==> src/rtl/pe_pkg.sv <==
// pe_pkg: definitions shared by the processing-element datapath.
//   MANT_W / SEL_W      : mantissa and shift-select widths of an input beat
//   SHIFT_MAX           : largest shift amount that is considered valid
//   SHIFT_OUT_W         : width of the barrel shifter output
//   beat_t              : one input beat {mant, sel, neg, last}
//   sat_add()           : signed add with clamping to a caller-chosen width
package pe_pkg;

    localparam int MANT_W      = 12;
    localparam int SEL_W       = 5;
    localparam int SHIFT_MAX   = 20;
    localparam int SHIFT_OUT_W = 32;

    typedef struct packed {
        logic [MANT_W-1:0] mant;
        logic [SEL_W-1:0]  sel;
        logic              neg;
        logic              last;
    } beat_t;

    typedef struct packed {
        logic        sat;
        logic [63:0] val;
    } sat_res_t;

    // Operands arrive sign-extended to 64 bits; w (2..64) is the real
    // signed width. The sum is formed at 65 bits so it can never wrap,
    // then clamped to the w-bit signed range. val is sign-extended.
    function automatic sat_res_t sat_add(input logic signed [63:0] a,
                                         input logic signed [63:0] b,
                                         input int unsigned        w);
        logic signed [64:0] sum;
        logic signed [63:0] hi;
        logic signed [63:0] lo;
        sat_res_t           r;
        sum   = 65'(a) + 65'(b);
        hi    = (64'sd1 <<< (w - 1)) - 64'sd1;
        lo    = -(64'sd1 <<< (w - 1));
        r.sat = 1'b0;
        r.val = sum[63:0];
        if (sum > 65'(hi)) begin
            r.sat = 1'b1;
            r.val = hi;
        end else if (sum < 65'(lo)) begin
            r.sat = 1'b1;
            r.val = lo;
        end
        return r;
    endfunction

endpackage

==> src/rtl/barrel_shifter.sv <==
// barrel_shifter: left-shifts an unsigned mantissa into a wider word.
//   din  : unsigned mantissa (MANT_W bits)
//   sel  : shift amount (SEL_W bits)
//   dout : din << sel, zero-filled (SHIFT_OUT_W bits)
module barrel_shifter
    import pe_pkg::*;
(
    input  logic [MANT_W-1:0]      din,
    input  logic [SEL_W-1:0]       sel,
    output logic [SHIFT_OUT_W-1:0] dout
);

    // One mux level per select bit.
    always_comb begin
        dout = SHIFT_OUT_W'(din);
        for (int i = 0; i < SEL_W; i++) begin
            if (sel[i]) dout = dout << (1 << i);
        end
    end

endmodule

==> src/rtl/shift_acc_stage.sv <==
// shift_acc_stage: registers shifted-mantissa beats and accumulates the
// signed terms of a vector into a saturating accumulator; one result per
// vector is emitted on the last beat.
//   clk, rst                 : rising-edge clock, synchronous active-high reset
//   in_valid/in_ready        : input beat handshake
//   in_mant/in_sel/in_neg    : mantissa, shift amount, subtract flag
//   in_last                  : final beat of the vector
//   out_valid/out_ready      : result handshake
//   out_data                 : signed accumulated result (ACC_W)
//   out_count                : beats in the vector (saturating, CNT_W)
//   out_sat                  : clamping happened somewhere in the vector
//   out_sel_err              : some beat had a shift amount above SHIFT_MAX
//
// Handshakes: a transfer happens on a rising edge where valid and ready are
// both 1. A producer holding valid keeps its payload stable until the
// transfer; out_* fields stay stable while out_valid=1 and out_ready=0.
module shift_acc_stage
    import pe_pkg::*;
#(
    parameter int ACC_W = 40,
    parameter int CNT_W = 16
) (
    input  logic                    clk,
    input  logic                    rst,
    input  logic                    in_valid,
    output logic                    in_ready,
    input  logic [MANT_W-1:0]       in_mant,
    input  logic [SEL_W-1:0]        in_sel,
    input  logic                    in_neg,
    input  logic                    in_last,
    output logic                    out_valid,
    input  logic                    out_ready,
    output logic signed [ACC_W-1:0] out_data,
    output logic [CNT_W-1:0]        out_count,
    output logic                    out_sat,
    output logic                    out_sel_err
);

    beat_t                    s1;
    beat_t                    in_beat;
    logic                     s1_valid;
    logic signed [ACC_W-1:0]  acc;
    logic [CNT_W-1:0]         count;
    logic                     sat_sticky;
    logic                     sel_err_sticky;

    logic [SHIFT_OUT_W-1:0]   shifted;
    logic [ACC_W-1:0]         term_mag;
    logic signed [ACC_W-1:0]  term;
    logic                     sel_bad;
    sat_res_t                 sum_res;
    logic signed [ACC_W-1:0]  sum_clamped;
    logic [CNT_W-1:0]         count_inc;
    logic                     hold;
    logic                     consume;

    assign in_beat = '{mant: in_mant, sel: in_sel, neg: in_neg, last: in_last};

    barrel_shifter u_shifter (
        .din  (s1.mant),
        .sel  (s1.sel),
        .dout (shifted)
    );

    // A finished vector in s1 cannot retire while the previous result
    // is still waiting downstream; that stall is the only backpressure.
    assign hold     = s1_valid && s1.last && out_valid && !out_ready;
    assign in_ready = !hold;
    assign consume  = s1_valid && !hold;

    always_comb begin
        sel_bad  = s1.sel > SEL_W'(SHIFT_MAX);
        term_mag = {{(ACC_W - SHIFT_OUT_W){1'b0}}, shifted};
        term     = '0;
        if (!sel_bad) term = s1.neg ? -term_mag : term_mag;
        sum_res     = sat_add(64'(acc), 64'(term), ACC_W);
        sum_clamped = sum_res.val[ACC_W-1:0];
        count_inc   = (count == '1) ? count : count + 1'b1;
    end

    // Upper bits of the clamped sum are only sign extension.
    if (ACC_W < 64) begin : g_sum_hi
        logic unused_sum_hi;
        assign unused_sum_hi = ^sum_res.val[63:ACC_W];
    end

    always_ff @(posedge clk) begin
        if (rst) begin
            s1             <= '0;
            s1_valid       <= 1'b0;
            acc            <= '0;
            count          <= '0;
            sat_sticky     <= 1'b0;
            sel_err_sticky <= 1'b0;
            out_valid      <= 1'b0;
            out_data       <= '0;
            out_count      <= '0;
            out_sat        <= 1'b0;
            out_sel_err    <= 1'b0;
        end else begin
            if (in_valid && in_ready) begin
                s1       <= in_beat;
                s1_valid <= 1'b1;
            end else if (consume) begin
                s1_valid <= 1'b0;
            end

            if (out_valid && out_ready) out_valid <= 1'b0;

            if (consume) begin
                if (s1.last) begin
                    // Overrides the drop above when transfer and load coincide.
                    out_valid      <= 1'b1;
                    out_data       <= sum_clamped;
                    out_count      <= count_inc;
                    out_sat        <= sat_sticky | sum_res.sat;
                    out_sel_err    <= sel_err_sticky | sel_bad;
                    acc            <= '0;
                    count          <= '0;
                    sat_sticky     <= 1'b0;
                    sel_err_sticky <= 1'b0;
                end else begin
                    acc            <= sum_clamped;
                    count          <= count_inc;
                    sat_sticky     <= sat_sticky | sum_res.sat;
                    sel_err_sticky <= sel_err_sticky | sel_bad;
                end
            end
        end
    end

endmodule

==> config.mk <==
export PLATFORM = ihp-sg13g2
export DESIGN_NAME = shift_acc_stage
export DESIGN_NICKNAME = d
export VERILOG_FILES = /design/src/rtl/pe_pkg.sv /design/src/rtl/barrel_shifter.sv /design/src/rtl/shift_acc_stage.sv
export SDC_FILE = /design/constraint.sdc
export NUM_CORES = 1
export LEC_CHECK = 0
export BUFFER_PORTS_ARGS = -buffer_cell sg13g2_buf_2
export CORE_MARGIN = 20
export CORE_UTILIZATION = 62
export CTS_CLUSTER_DIAMETER = 40
export DETAILED_ROUTE_END_ITERATION = 6
export PLACE_DENSITY = 0.93
export SLEW_MARGIN = 20
export SYNTH_ARGS = -nofsm -noshare
export SYNTH_HDL_FRONTEND = slang
export SYNTH_SLANG_ARGS = --single-unit
==> constraint.sdc <==
create_clock -name clk -period 4 [get_ports clk]
set_clock_uncertainty 0.15 [all_clocks]
set_input_delay 0.2 -clock clk [delete_from_list [all_inputs] [get_ports clk]]
set_output_delay 0.2 -clock clk [all_outputs]
set_load 0.02 [all_outputs]
==> results.md, run 1 <==
* DR WL Metal4 at 19600 um
* Initial Util at 64.1%
* Synthesized area at 20000 um^2
* Fmax at 216 MHz
* Setup crit end kind: flip-flop
* Register area share after synthesis at 33.6%
* # nets final at 1920
* CTS Buf Count at 49
* Final setup violating endpoints at 82
* Max Cap Viol at 0
* CTS max path bufs at 3
* PD cells at 180 nW/um^2
* Post-DRT Antenna Nets at 0
* Critical Path Start Type: flip-flop
* Final Hold Vio Count at 0
* Pre-CTS setup slack at -0.156 ns
* H-tree Lvls at 5
* Detailed placement HPWL at 35400 um
* Gr usage total at 16.4%
* RD Place Congestion at 0.559
* Via density at 8.15
* Status: finished with violations
* Well-tap cell count at 0
* Max VDD drop at 4.44 mV
* Latest clock arrival within the worst-skew pair at 0.43 ns
* RSZ-0062 raised after global routing: yes
* Antenna violations before repair at 0
* Max-fanout violation count at 1
* Setup TNS at -42.46 ns
* Share of cells above drive strength 1 at 15.9%
* TritonRoute pass-1 iters at 7
* Crit Path Max Fanout at 8
* Largest net degree at the start of global routing at 17
* Die area at 48100 um^2
* Slowest Stage Delay on Critical Path at 0.26 ns
* Die X at 219 um
* # rows at 46
* Via Count at 15516
* WL Metal2 at 28200 um
* IO Port Bufs at 82
* WP data arrival at 4.72 ns
* Drt total wl at 76300 um
* Starting DRT DRC Count at 2680
* Die extent in y at 219 um
* Grt ovf at 0
* Tmin final at 4.64 ns
* Ant. Diodes at 0
* CTS clk-pin slew, worst paths at 0.03 ns
* WP data required at 4.08 ns
* Average routed wire per standard cell at 40.1 um
* WS Path Type: reg2reg
* Final Max Slew Viols at 0
* Layout Area Growth over Synthesis at 25.6%
* Syn Inst Count at 1478
* CTS tree: done
* CP delay by family, top: compound AO/OA/AOI/OAI gates
* Vias in the first global route at 12695
* Lkg Pwr at 631 nW
* DRC violations left at 2
* Ys flop type: dfrbpq_1
* Crit share post-route at 116%
* # IOs at 83
* Failing checks: design-rule violations, max-fanout violations, negative setup slack
* Worst-Margin Slew at 0.603 ns
* Clk root buf: buf_8
* Synth Warn # at 1
* Crit-path most repeated cell: buf_2
* Relative slew slack at 75.9%
* First-pass GRT wire length at 91900 um
* Synth cell types at 42
* Metal3 WL post-DR at 27200 um
* CP max-delay cell: dfrbpq_2
* Core Footprint at 31100 um^2
* Hold Crit Class: reg2reg
* Clk sinks at 137
* Avg Inst Size Synth at 13.5 um^2
* Flops & latches, synth at 137
* WP buf/inv at 11
* PnR worst setup slack at -0.639 ns
[tightest hold or removal path, cell delays in order, from the launching register on]
cell and delay (ns):
dfrbpq_1 0.19, a21oi_2 0.06, nor2_1 0.03
[area by class of cell]
type / count / area, um^2
timing repair buffer: 380 / 3540
sequential: 137 / 6720
clock buffer: 49 / 1500
multi-input combinational: 1142 / 12000
tie: 137 / 994
clock inverter: 9 / 49.0
fill: 911 / 6070
inverter: 50 / 274
[state kept, by name, summed over array words and instances, names as in the netlist]
name	flops
out_count	16
out_data	40
acc	40
s1_valid	1
count	16
out_sel_err	1
out_valid	1
sel_err_sticky	1
sat_sticky	1
s1	19
out_sat	1
[cell usage in the layout (no fill, tap or decap), types with 23 or more instances in the layout]
master         Yosys  routed
nand2b_1          32      29
dlygate4sd3_1      0      25
tiehi              1     137
a21oi_2            7      46
nor3_1            42      34
a22oi_1           60      60
inv_1             49      58
nand2_1          148     138
a21o_1            25      25
xor2_1            23      23
buf_8              2      47
buf_2             26     110
a21oi_1          159     120
nand3_1           39      39
and2_1            56      53
o21ai_1          156     156
xnor2_1           63      63
buf_1            105     222
nor2_1           151     131
dfrbpq_1         137     135
[per-stage QoR]
stage / utilization (%) / instances / power (W) / area (um^2) / hold WS, ns
finish: 80.5 / 1904 / 0.00452 / 25100 / 0.163
global route: 80.5 / 1904 / 0.00458 / 25100 / 0.168
CTS: 76.6 / 1829 / 0.00426 / 23800 / 0.141
detailed placement: 69.1 / 1710 / 0.00249 / 21500 / 0.131
global placement: 69.1 / 1710 / 0.00247 / 21500 / 0.130
floorplan: - / 1614 / 0.00238 / 20900 / 0.115
[kinds of logic (layout without fill, tap and decap cells)]
| kind of cell | after synthesis | in the layout | share of synthesized area, % |
|---|---|---|---|
| multiplexers | 39 | 39 | 4.68 |
| buffers and inverters | 198 | 488 | 8.47 |
| AO/OA/AOI/OAI | 430 | 430 | 21.4 |
| AND/OR/NAND/NOR | 587 | 587 | 25.6 |
| XOR/XNOR | 86 | 86 | 6.25 |
| flip-flops | 137 | 137 | 33.6 |
| other | 1 | 137 | 0.0364 |
[path summary, 6_finish.rpt]
check                                  from           to  slack (ns)  cells after the start
worst max register to register        s1[3]       acc[2]       -0.64                     30
worst min register to register  out_data[0]  out_data[0]        0.16                      2
worst max-delay path                  s1[3]       acc[2]       -0.64                     30
worst min-delay path            out_data[0]  out_data[0]        0.16                      2
[cells in the mapped netlist, types with 14 or more instances]
| cell | n | share of area (%) |
|---|---|---|
| a21o_1 | 25 | 1.6 |
| a21oi_1 | 159 | 7.2 |
| a221oi_1 | 22 | 1.6 |
| a22oi_1 | 60 | 3.3 |
| and2_1 | 56 | 2.5 |
| and3_1 | 14 | 0.89 |
| buf_1 | 105 | 3.8 |
| buf_2 | 26 | 1.2 |
| dfrbpq_1 | 137 | 34 |
| inv_1 | 49 | 1.3 |
| mux2_1 | 24 | 2.2 |
| nand2_1 | 148 | 5.4 |
| nand2b_1 | 32 | 1.5 |
| nand3_1 | 39 | 1.8 |
| nand4_1 | 15 | 0.82 |
| nor2_1 | 151 | 5.5 |
| nor2b_1 | 18 | 0.82 |
| nor3_1 | 42 | 1.9 |
| o21ai_1 | 156 | 7.1 |
| or2_1 | 20 | 0.91 |
| xnor2_1 | 63 | 4.6 |
| xor2_1 | 23 | 1.7 |
[repair_timing]
action / 4_1_cts / 5_1_grt
setup endpoints to repair: 82 / 82
hold buffers: 25 / 0
pin swaps: 16 / 94
gates resized for setup: 22 / 120
hold endpoints to repair: 25 / 0
setup buffers: 36 / 80
[per-layer routing]
layer | share of wire [%] | track usage, %
Metal5 | 1.8 | 0.0361
Metal4 | 26 | 3.89
Metal3 | 36 | 22.2
Metal2 | 37 | 42.1
[where the power goes]
| group | switching (W) | total, W | internal [W] |
|---|---|---|---|
| Sequential | 0.0000376 | 0.00195 | 0.00191 |
| Combinational | 0.000481 | 0.000757 | 0.000275 |
| Clock | 0.000618 | 0.00181 | 0.00120 |
No activity file was read; power rests on OpenSTA's default activity.
==> inputs of run 2 (changes only) <==
Settings changed: CTS_BUF_LIST from default to sg13g2_buf_16.
Clock period 4 ns to 4.9 ns, I/O delays scaled along.
==> run 2 against run 1 <==
Against the previous run:
- the run ends with max-fanout violations, negative setup slack unresolved
- sequential power fell by 18%
- via count decreased by 8.3%
- worst hold slack got worse by 0.10 ns
- critical path type unchanged
- critical endpoint is now out_data[37]
- largest cell class unchanged
- largest power group is now the clock network
==> results.md, run 2 (synthesis results as in run 1) <==
* WP data arrival at 5.12 ns
* DRC violations left at 0
* Critical Path Start Type: flip-flop
* Via density at 8.05
* H-tree Lvls at 5
* Psw at 0.000946 W
* Status: finished with violations
* Hold Crit Class: in2reg
* Max Cap Viol at 0
* Largest registers: acc: 40 flops, out_data: 40 flops, s1: 19 flops
* Final setup violating endpoints at 30
* Clk sinks at 137
* Worst-Margin Slew at 0.535 ns
* IO Port Bufs at 82
* Starting DRT DRC Count at 2109
* Die extent in y at 219 um
* Final Max Slew Viols at 0
* Lkg Pwr at 671 nW
* Post-route design area at 24000 um^2
* Max VDD drop at 3.98 mV
* Slowest Stage Delay on Critical Path at 0.30 ns
* CTS Buf Count at 49
* Vias in the first global route at 12875
* Sequential share of power at 38.4%
* Post-DRT Antenna Nets at 0
* Commonest cells after routing, fill and taps aside: a21oi_1, o21ai_1, nor2_1, nand2_1
* PnR worst setup slack at -0.207 ns
* Clk root buf: buf_16
* Gr usage total at 17.3%
* Pint at 0.00319 W
* Non-Filler Instances at 1768
* Drt total wl at 66400 um
* Hold slack final at 0.0612 ns
* RD Place Congestion at 0.547
* Pre-CTS setup slack at 0.141 ns
* Layout Area Growth over Synthesis at 20.0%
* Combinational power share at 12.7%
* Antenna violations before repair at 0
* Crit-path most repeated cell: a221oi_1
* Share of cells above drive strength 1 at 10.4%
* Leading cell type in the layout, fill and taps excluded: a21oi_1
* PD cells at 173 nW/um^2
* Initial Util at 64.1%
* Die X at 219 um
* Ant. Diodes at 0
* Max-fanout violation count at 1
* Failing checks: max-fanout violations, negative setup slack
* # rows at 46
* Sw frac at 22.9%
* Well-tap cell count at 0
* CTS max path bufs at 3
* Fmax at 196 MHz
* Relative slew slack at 78.7%
* TritonRoute pass-1 iters at 5
* CP max-delay cell: a221oi_1
* Core Footprint at 31100 um^2
* Clock power share at 49.0%
* Crit Path Max Fanout at 8
* Largest net degree at the start of global routing at 17
* Setup TNS at -2.28 ns
* Tmin final at 5.11 ns
* Die area at 48100 um^2
* WS Path Type: reg2reg
* # IOs at 83
* Latest clock arrival within the worst-skew pair at 0.30 ns
* Final Hold Vio Count at 0
* Crit share post-route at 104%
* First-pass GRT wire length at 95700 um
* Setup crit end kind: flip-flop
* Via Count at 14232
* CTS tree: done
* WP data required at 4.91 ns
* Detailed placement HPWL at 35100 um
* DP Area at 21200 um^2
* Grt ovf at 0
* CTS clk-pin slew, worst paths at 0.02 ns
* Placed cells at 1672
* # nets final at 1784
* Average routed wire per standard cell at 37.5 um
## run 2: changes by cell type in the layout (fill, tap and decap cells not counted), moves of 6 or more
cell and change:
buf_1 -99, buf_8 -47, a21oi_1 +38, a21oi_2 -38, buf_16 +31, nor2_1 +20, nor2_2 -20, buf_2 -10
nand2_1 +9, nand2_2 -9, nor3_1 +8, nor3_2 -8, dlygate4sd3_1 -6
## run 2: path summary, 6_finish.rpt
check	to	depth (start not counted)	slack, ns	start
worst min-delay path	s1[0]	3	0.06	in_last
worst max register to register	out_data[37]	25	-0.21	s1[3]
worst max-delay path	out_data[37]	25	-0.21	s1[3]
worst min register to register	out_data[10]	2	0.16	out_data[10]
## run 2: timing repair
item | 4_1_cts | 5_1_grt
hold buffers | 19 | 0
setup endpoints to repair | 43 | 82
hold endpoints to repair | 19 | 0
gates resized for setup | 0 | 11
pin swaps | 3 | 11
setup buffers | 4 | 15
## run 2: power by group through the flow
| stage | clock, W | sequential (W) | combinational, W |
|---|---|---|---|
| CTS | 0.00199 | 0.00159 | 0.000468 |
| detailed placement | 0 | 0.00159 | 0.000430 |
| global route | 0.00206 | 0.00159 | 0.000547 |
| floorplan | 0 | 0.00159 | 0.000352 |
| finish | 0.00203 | 0.00159 | 0.000524 |
| global placement | 0 | 0.00159 | 0.000416 |
## run 2: layer usage
metal   wire (um)  GRT usage, %  up-vias
Metal1          -             -     5645
Metal2      26400          43.7     6352
Metal3      23700          22.4     2030
Metal4      15200          6.32      205
Metal5       1050         0.130        -
## run 2: per-stage QoR
step	utilization, %	power (W)
after floorplan	-	0.00194
after global placement	68.0	0.00201
after detailed placement	68.0	0.00202
after CTS	76.5	0.00404
after global routing	76.9	0.00420
final	76.9	0.00414
## run 2: layout make-up
type,instances,area [um^2]
sequential,137,6710
multi-input combinational,1142,11600
fill,1064,7180
tie,137,994
inverter,50,274
clock inverter,9,49.0
timing repair buffer,244,2140
clock buffer,49,2220
## run 2: worst max-delay path, delay by kind of cell, from the launching register on
kind                   cells  cell delay (ns)
buffers and inverters      5             0.70
and+or+nand+nor            7             1.44
muxes                      3             0.59
DFF                        1             0.23
AOI/OAI and AO/OA         10             1.88
==> inputs of run 3 (changes only) <==
Settings changed: BUFFER_PORTS_ARGS -buffer_cell sg13g2_buf_2 to default, CORE_UTILIZATION 62 to 65, DONT_BUFFER_PORTS from default to 1.
==> run 3 against run 2 <==
Against the previous run:
- the run still ends with max-fanout violations, negative setup slack unresolved
- flip-flop and latch count unchanged
- setup slack got worse by 0.0078 ns
- total power grew 1.4%
- critical path type unchanged
- cell count fell by 3.9%
- combinational power down 0.8%
- utilization up 1.6 points
- sequential power hardly changed
- fmax down 0.15%
- non-clock buffer count down 73
==> results.md, run 3 (synthesis results as in run 1) <==
* CTS clk-pin slew, worst paths at 0.02 ns
* Lkg Pwr at 623 nW
* Final Max Slew Viols at 0
* WS Path Type: reg2reg
* Busiest layer in global routing: Metal2
* Final Hold Vio Count at 0
* WP buf/inv at 7
* Crit Path Max Fanout at 8
* Tmin final at 5.11 ns
* Grt ovf at 0
* CTS max path bufs at 3
* Max VDD drop at 5.50 mV
* Vias in the first global route at 12139
* Clk root buf: buf_16
* Die extent in y at 215 um
* # nets final at 1711
* Largest registers: acc: 40 flops, out_data: 40 flops, s1: 19 flops
* Die area at 46300 um^2
* Largest net degree at the start of global routing at 90
* TritonRoute pass-1 iters at 6
* RD Place Congestion at 0.566
* CP max-delay cell: nand4_1
* Core Footprint at 29700 um^2
* Slowest Stage Delay on Critical Path at 0.28 ns
* Metal4 GRT Util at 5.85%
* IO Port Bufs at 0
* Hold Crit Depth at 3
* Util after Layout at 78.5%
* Initial Util at 67.2%
* # rows at 45
* CP delay by family, top: simple AND/OR/NAND/NOR gates
* CTS tree: done
* # IOs at 83
* Crit share post-route at 104%
* Fill count at 945
* H-tree Lvls at 5
* Setup crit end kind: flip-flop
* Flop2flop setup slack at -0.21 ns
* Detailed placement HPWL at 33900 um
* Final setup violating endpoints at 46
* FF-to-FF path depth at 25
* Worst-Margin Slew at 0.442 ns
* Worst r2r src: s1[3]
* Critical Path Start Type: flip-flop
* DP Area at 20400 um^2
* Pre-CTS setup slack at 0.304 ns
* Layout Area Growth over Synthesis at 16.9%
* Leading cell type in the layout, fill and taps excluded: a21oi_1
* WP data arrival at 5.14 ns
* Gr usage total at 17.2%
* Post-route design area at 23300 um^2
* DRC violations left at 0
* First-pass GRT wire length at 90600 um
* Share of cells above drive strength 1 at 5.43%
* Starting DRT DRC Count at 2470
* Well-tap cell count at 0
* Capturing point of the worst reg2reg path: out_data[2]
* Max-fanout violation count at 1
* Die X at 215 um
* Clk sinks at 137
* Antenna violations before repair at 0
* Post-DRT Antenna Nets at 0
* Fmax at 196 MHz
* Failing checks: max-fanout violations, negative setup slack
* Via Count at 14712
* Metal2 GRT Util at 42.5%
* PnR worst setup slack at -0.215 ns
* Via density at 8.66
* Max Cap Viol at 0
* PD cells at 180 nW/um^2
* WP data required at 4.93 ns
* Latest clock arrival within the worst-skew pair at 0.31 ns
* Hold Crit Class: in2reg
* Drt total wl at 72900 um
* Relative slew slack at 82.4%
* CTS Buf Count at 49
* Status: finished with violations
* Grt Metal3 use at 23.2%
* Min-Delay Startpoint: in_valid
* WHS Endpoint: s1[5]
* Commonest cells after routing, fill and taps aside: a21oi_1, o21ai_1, nor2_1, nand2_1, tiehi
* Average routed wire per standard cell at 42.9 um
[run 3: changes by cell type in the layout (fill, tap and decap cells not counted), sizes merged]
cell         change
dlygate4sd3      +4
buf             -77
antennanp        +4
[run 3: worst max path at each step]
| stage | cells after the start | to | from | slack, ns |
|---|---|---|---|---|
| 2_1_floorplan | 28 | out_data[28] | s1[3] | 1.23 |
| 6_report | 25 | out_data[2] | s1[3] | -0.21 |
| 5_1_grt | 24 | out_data[17] | s1[2] | -0.22 |
| 4_1_cts | 23 | out_data[0] | s1[3] | 0.006 |
| 3_5_place_dp | 25 | out_data[35] | s1[3] | 0.30 |
| 3_3_place_gp | 23 | out_data[37] | s1[2] | 0.53 |
[run 3: timing repair]
item	CTS	global route
gates resized for setup	0	12
endpoints found under the hold margin	95	0
endpoints found under the setup margin	0	82
setup buffers	0	19
hold buffers	23	0
[run 3: power by group]
group	switching (W)	internal, W
Combinational	0.000350	0.000169
Sequential	0.0000392	0.00156
Clock	0.000624	0.00145
Total	0.00101	0.00318
[run 3: layout make-up]
type	instances	area, um^2	area share (%)
Timing Repair Buffer	171	1500	6.44
Antenna cell	4	21.8	0.0933
Multi-Input combinational cell	1142	11600	49.5
Clock inverter	9	49.0	0.210
Inverter	50	274	1.17
Clock buffer	49	2220	9.53
Tie cell	137	994	4.26
Sequential cell	137	6710	28.8
[run 3: per-stage QoR]
step | setup TNS [ns] | power [W] | cells | hold slack, ns
after floorplan | 0 | 0.00194 | 1614 | 0.115
after global placement | 0 | 0.00199 | 1579 | 0.125
after detailed placement | 0 | 0.00200 | 1579 | 0.137
after CTS | 0 | 0.00402 | 1660 | 0.0197
after global routing | -1.51 | 0.00424 | 1695 | -0.00320
final | -2.78 | 0.00420 | 1699 | 0.0671
[run 3: per-layer routing]
layer,wire length (um),share of wire (%),vias up
Metal1,-,-,5504
Metal2,26100,36,6501
Metal3,26100,36,2307
Metal4,18700,26,400
Metal5,1970,2.7,-
[run 3: worst register-to-register path, delay by kind of cell, from the launching register on]
| family | cells | stage delay (ns) |
|---|---|---|
| AO/OA/AOI/OAI | 6 | 1.14 |
| flip-flops | 1 | 0.26 |
| XOR/XNOR | 1 | 0.21 |
| AND/OR/NAND/NOR | 11 | 2.13 |
| buffers and inverters | 7 | 1.12 |
